File: src/rtl/uart_pkg.sv
// Shared UART definitions: FSM state encoding and the default bit period.
// The receive stage will import the same package.
package uart_pkg;

    typedef enum logic [1:0] {
        IDLE  = 2'd0,
        START = 2'd1,
        DATA  = 2'd2,
        STOP  = 2'd3
    } uart_state_t;

    // 100 MHz system clock, 115200 baud
    localparam int DEFAULT_CLKS_PER_BIT = 868;

endpackage

File: src/rtl/sync_fifo.sv
// Synchronous FIFO with a registered occupancy count and registered full/empty flags.
// The head entry is always visible on head, so a pop consumes it in the same cycle.
module sync_fifo #(
    parameter int DEPTH = 8,
    parameter int WIDTH = 8
) (
    input  logic                     clk,
    input  logic                     rst_n,
    input  logic                     push,
    input  logic [WIDTH-1:0]         push_data,
    input  logic                     pop,
    output logic [WIDTH-1:0]         head,
    output logic [$clog2(DEPTH):0]   count,
    output logic                     full,
    output logic                     empty
);

    localparam int AW = $clog2(DEPTH);
    localparam int CW = AW + 1;

    logic [WIDTH-1:0] mem [DEPTH];
    logic [AW-1:0]    wr_ptr;
    logic [AW-1:0]    rd_ptr;
    logic             do_push;
    logic             do_pop;
    logic [CW-1:0]    next_count;

    // A push is refused whenever the registered count says full, even if a pop happens in the same cycle.
    assign do_push = push & ~full;
    assign do_pop  = pop & ~empty;
    assign head    = mem[rd_ptr];

    always_comb begin
        next_count = count;
        if (do_push && !do_pop) begin
            next_count = count + 1'b1;
        end else if (!do_push && do_pop) begin
            next_count = count - 1'b1;
        end
    end

    always_ff @(posedge clk) begin
        if (do_push) begin
            mem[wr_ptr] <= push_data;
        end
    end

    always_ff @(posedge clk) begin
        if (!rst_n) begin
            wr_ptr <= '0;
            rd_ptr <= '0;
            count  <= '0;
            full   <= 1'b0;
            empty  <= 1'b1;
        end else begin
            if (do_push) begin
                wr_ptr <= wr_ptr + 1'b1;
            end
            if (do_pop) begin
                rd_ptr <= rd_ptr + 1'b1;
            end
            count <= next_count;
            full  <= (next_count == CW'(DEPTH));
            empty <= (next_count == '0);
        end
    end

endmodule

File: src/rtl/uart_tx_fifo.sv
// Buffered 8N1 UART transmitter: bytes from the core queue in a FIFO and are shifted out LSB first.
// Line, busy and done outputs are registered views of the FSM, so they trail the state by one cycle.
module uart_tx_fifo
    import uart_pkg::*;
#(
    parameter int CLKS_PER_BIT = DEFAULT_CLKS_PER_BIT,
    parameter int FIFO_DEPTH   = 8,
    parameter int DATA_W       = 8
) (
    input  logic                          clk,
    input  logic                          rst_n,
    input  logic                          wr_valid,
    input  logic [DATA_W-1:0]             wr_data,
    output logic                          wr_ready,
    output logic                          uart_tx,
    output logic                          tx_busy,
    output logic                          tx_done,
    output logic [$clog2(FIFO_DEPTH):0]   fifo_count
);

    localparam int BCW = $clog2(CLKS_PER_BIT + 1);
    localparam int IW  = $clog2(DATA_W);
    localparam logic [BCW-1:0] BAUD_LOAD = BCW'(CLKS_PER_BIT - 1);
    localparam logic [IW-1:0]  BIT_LAST  = IW'(DATA_W - 1);

    uart_state_t        state;
    logic [BCW-1:0]     baud_cnt;
    logic [IW-1:0]      bit_idx;
    logic [DATA_W-1:0]  shift;
    logic [DATA_W-1:0]  fifo_head;
    logic               fifo_full;
    logic               fifo_empty;
    logic               pop;

    // Popping from STOP as well as IDLE is what keeps back-to-back frames contiguous.
    assign pop = ~fifo_empty & ((state == IDLE) | ((state == STOP) & (baud_cnt == '0)));
    assign wr_ready = ~fifo_full;

    sync_fifo #(
        .DEPTH (FIFO_DEPTH),
        .WIDTH (DATA_W)
    ) u_fifo (
        .clk       (clk),
        .rst_n     (rst_n),
        .push      (wr_valid),
        .push_data (wr_data),
        .pop       (pop),
        .head      (fifo_head),
        .count     (fifo_count),
        .full      (fifo_full),
        .empty     (fifo_empty)
    );

    always_ff @(posedge clk) begin
        if (!rst_n) begin
            state    <= IDLE;
            baud_cnt <= '0;
            bit_idx  <= '0;
            shift    <= '0;
            uart_tx  <= 1'b1;
            tx_done  <= 1'b0;
            tx_busy  <= 1'b0;
        end else begin
            uart_tx <= (state == START) ? 1'b0 : (state == DATA) ? shift[0] : 1'b1;
            tx_done <= (state == STOP) && (baud_cnt == '0);
            tx_busy <= (state != IDLE) || !fifo_empty;
            case (state)
                IDLE: begin
                    if (!fifo_empty) begin
                        shift    <= fifo_head;
                        bit_idx  <= '0;
                        baud_cnt <= BAUD_LOAD;
                        state    <= START;
                    end
                end
                START: begin
                    if (baud_cnt == '0) begin
                        baud_cnt <= BAUD_LOAD;
                        state    <= DATA;
                    end else begin
                        baud_cnt <= baud_cnt - 1'b1;
                    end
                end
                DATA: begin
                    if (baud_cnt == '0) begin
                        baud_cnt <= BAUD_LOAD;
                        shift    <= shift >> 1;
                        if (bit_idx == BIT_LAST) begin
                            state <= STOP;
                        end else begin
                            bit_idx <= bit_idx + 1'b1;
                        end
                    end else begin
                        baud_cnt <= baud_cnt - 1'b1;
                    end
                end
                STOP: begin
                    if (baud_cnt == '0) begin
                        if (!fifo_empty) begin
                            shift    <= fifo_head;
                            bit_idx  <= '0;
                            baud_cnt <= BAUD_LOAD;
                            state    <= START;
                        end else begin
                            state <= IDLE;
                        end
                    end else begin
                        baud_cnt <= baud_cnt - 1'b1;
                    end
                end
                default: state <= IDLE;
            endcase
        end
    end

endmodule

File: config.mk
export PLATFORM = ihp-sg13g2
export DESIGN_NAME = uart_tx_fifo
export DESIGN_NICKNAME = d
export VERILOG_FILES = /design/src/rtl/uart_pkg.sv /design/src/rtl/sync_fifo.sv /design/src/rtl/uart_tx_fifo.sv
export SDC_FILE = /design/constraint.sdc
export NUM_CORES = 1
export LEC_CHECK = 0
export ABC_AREA = 0
export BUFFER_PORTS_ARGS = -buffer_cell sg13g2_buf_2
export CAP_MARGIN = 10
export CORE_MARGIN = 35
export CORE_UTILIZATION = 65
export DETAILED_ROUTE_END_ITERATION = 8
export GPL_ROUTABILITY_DRIVEN = 0
export GPL_TIMING_DRIVEN = 0
export PLACE_DENSITY = 0.87
export SETUP_SLACK_MARGIN = 0.05
export SLEW_MARGIN = 15
export SYNTH_ARGS = -nofsm -noshare
export SYNTH_HDL_FRONTEND = slang
export SYNTH_SLANG_ARGS = --single-unit
File: constraint.sdc
create_clock -name clk -period 2.2 [get_ports clk]
set_clock_uncertainty 0.15 [all_clocks]
set_input_delay 0.44 -clock clk [delete_from_list [all_inputs] [get_ports clk]]
set_output_delay 0.44 -clock clk [all_outputs]
set_load 0.05 [all_outputs]
==> impl_metrics.csv <==
group,metric,value,unit
run_status,outcome,"complete, but fails checks",
run_status,violations,"fanout limit",
cells_and_area,final_cell_mix,"105 x dfrbpq_1, 105 x tiehi, 96 x mux2_1",
sta,slew_violations,0,
cells_and_area,final_util,77.0,%
global_routing,grt_first_pass_wirelength,25.0,mm
clocking,cts_buffer_depth,2,
floorplanning,rows,31,
synthesis,seq_area_frac_synth,54.2,%
power,power_leakage,271,nW
critical_path,critPathLaunch,"baud_cnt[0]$_SDFF_PN0_",
clocking,cts_sinks,105,
detailed_routing,firstDrtPassIters,4,
placement,dp_hpwl,11.9,mm
synthesis,synth-xor-area-share,1.53,%
cells_and_area,drive_above_1_share,5.56,%
synthesis,ys_seq_elements,105,
cells_and_area,stdcell_count,611,
synthesis,synth_comb_area_leader,"multiplexers",
placement,dp_cells,587,
clocking,cts_htree_levels,4,
clocking,cts-resized-gates,0,
min_path,hp-start,"shift[6]$_SDFFE_PN0P_",
synthesis,synthSimpleGateAreaFrac,11.7,%
sta,worst_pin_slew,0.523,ns
synthesis,synth_compound_area_share,5.52,%
placement,portBuffers,9,
power,max-vdd-ir-drop,4.65,mV
detailed_routing,vias,3639,
sta,max_freq,0.528,GHz
sta,fin_crit_sh,86.1,%
floorplanning,die_h,191,um
synthesis,synth_cells,458,
clocking,clkTransAtPathRegs,0.04,ns
sta,final-hold-violation-count,0,
detailed_routing,post-route-drc-count,0,
power,p_per_area,579,nW/um^2
sta,grt_setup_unrepaired,"false",
global_routing,grt_overflow,0,
sta,setup_ws,0.305,ns
detailed_routing,drtAntennaViolNets,0,
critical_path,crit_type,"register to register",
sta,final.setup.tns,0,ns
critical_path,worstPathArrival,1.97,ns
detailed_routing,routedWlPerCell,25.9,um
clocking,clock-root-buffer,"buf_4",
detailed_routing,vias_per_cell,5.96,
clocking,cts_tree,"built",
min_path,whs_endpoint,"shift[6]$_SDFFE_PN0P_",
sta,maxSlewHeadroom,79.1,%
flow_run,maxCapViolCount,0,
global_routing,antenna_found_initial,0,
placement,place_ws,0.326,ns
synthesis,syn_area,9490,sq um
min_path,holdPathStages,2,
floorplanning,fp.dieW,191,um
critical_path,worst-r2r-cell-count,9,
critical_path,rr_startpoint,"baud_cnt[0]$_SDFF_PN0_",
floorplanning,core_region_area,14100,sq um
critical_path,crit_fanout,8,
synthesis,syn_avg_cell_area,20.7,sq um
critical_path,endpoint_kind,"register",
detailed_routing,wl,15.9,mm
sta,hold_slack,0.147,ns
synthesis,yosysWarnings,1,
global_routing,grt_pass1_vias,3734,
cells_and_area,nets,617,
clocking,clock_latency,0.34,ns
clocking,holdBufCountCts,0,
synthesis,synthFlopType,"dfrbpq_1",
synthesis,synth_mux_area_share,22.4,%
floorplanning,io_pins,19,
floorplanning,initial_utilization,67.2,%
clocking,cts_buffers,17,
critical_path,crit_required,2.27,ns
detailed_routing,drt-initial-drc-count,157,
cells_and_area,area_delta_synth_final,14.6,%
min_path,hold_class,"register to register",
global_routing,grt_max_degree,17,
sta,period_minus_slack,1.89,ns
critical_path,r2r_end,"u_fifo.count[2]$_SDFF_PN0_",
sta,drv_fanout,1,
cells_and_area,diodes,0,
critical_path,worst_setup_path_start_kind,"register",
floorplanning,die-area,36400,sq um
floorplanning,taps,0,
critical_path,rrSetupSlack,0.31,ns
global_routing,grt_usage,5.91,%
clocking,cts_setup_buffers,0,
synthesis,synth.distinct_cells,30,
sta,finalSetupViolCount,0,
==> cells in the mapped netlist (all sizes together), types with 7 or more instances <==
master	n	area share [%]
a21oi	28	2.7
and2	10	0.96
buf	43	3.8
dfrbpq	105	54
inv	14	0.80
mux2	96	18
mux4	10	4.0
nand2	23	1.8
nand3	9	0.86
nor2	30	2.3
nor3	15	1.4
nor4	10	1.4
o21ai	23	2.2
xnor2	7	1.1
==> metal layers <==
metal   vias up  routed length (um)  GRT usage (%)
Metal1     1893                   -              -
Metal2     1634                8730           15.5
Metal3      109                6500           8.82
Metal4        3                 600         0.0358
Metal5        -                  19              0
==> power breakdown <==
group | total [mW] | internal, mW | switching, mW
Clock | 1.01 | 0.558 | 0.448
Combinational | 1.72 | 0.861 | 0.858
Sequential | 3.57 | 3.36 | 0.213
==> cells by family after synthesis <==
| kind of cell | after synthesis |
|---|---|
| simple gates | 123 |
| mux | 106 |
| flops | 105 |
| buf+inv | 57 |
| compound gates | 56 |
| xor+xnor | 10 |
| other cells | 1 |
==> area by class of cell <==
type / count / area (sq um)
buffer: 43 / 357
clock buffer: 17 / 392
clock inverter: 7 / 38.1
fill: 545 / 3250
inverter: 14 / 76.2
multi-input combinational: 295 / 3900
sequential: 105 / 5140
tie: 105 / 762
timing repair buffer: 25 / 198
==> sequential cells by signal (all words and copies together) (netlist names), named ones only <==
register       flops
u_fifo.mem        64
baud_cnt          10
shift              8
u_fifo.count       4
bit_idx            3
u_fifo.rd_ptr      3
u_fifo.wr_ptr      3
state              2
tx_busy            1
tx_done            1
u_fifo.empty       1
u_fifo.full        1
uart_tx            1
==> per-stage QoR <==
stage	power, mW	area (sq um)
2_1_floorplan	4.87	10200
3_3_place_gp	5.16	10300
3_5_place_dp	5.29	10400
4_1_cts	6.30	10900
5_1_grt	6.56	10900
6_report	6.29	10900
==> critical path, stage by stage, from the launching register on <==
cell and delay, ns:
dfrbpq_1 0.18, buf_8 0.08, or4_1 0.20, buf_4 0.09, nor4_2 0.29, or2_1 0.16
buf_8 0.08, buf_1 0.19, mux2_1 0.22, mux2_1 0.13
==> worst max-delay path by stage <==
stage / slack, ns / depth (start not counted) / end
2_1_floorplan: 0.68 / 8 / u_fifo.count[3]$_SDFF_PN0_
3_3_place_gp: 0.41 / 7 / u_fifo.mem[7][4]$_DFFE_PP_
3_5_place_dp: 0.33 / 7 / u_fifo.mem[1][0]$_DFFE_PP_
4_1_cts: 0.31 / 9 / u_fifo.count[2]$_SDFF_PN0_
5_1_grt: 0.21 / 9 / u_fifo.count[2]$_SDFF_PN0_
6_report: 0.31 / 9 / u_fifo.count[2]$_SDFF_PN0_
(Power assumes the default switching activity.)
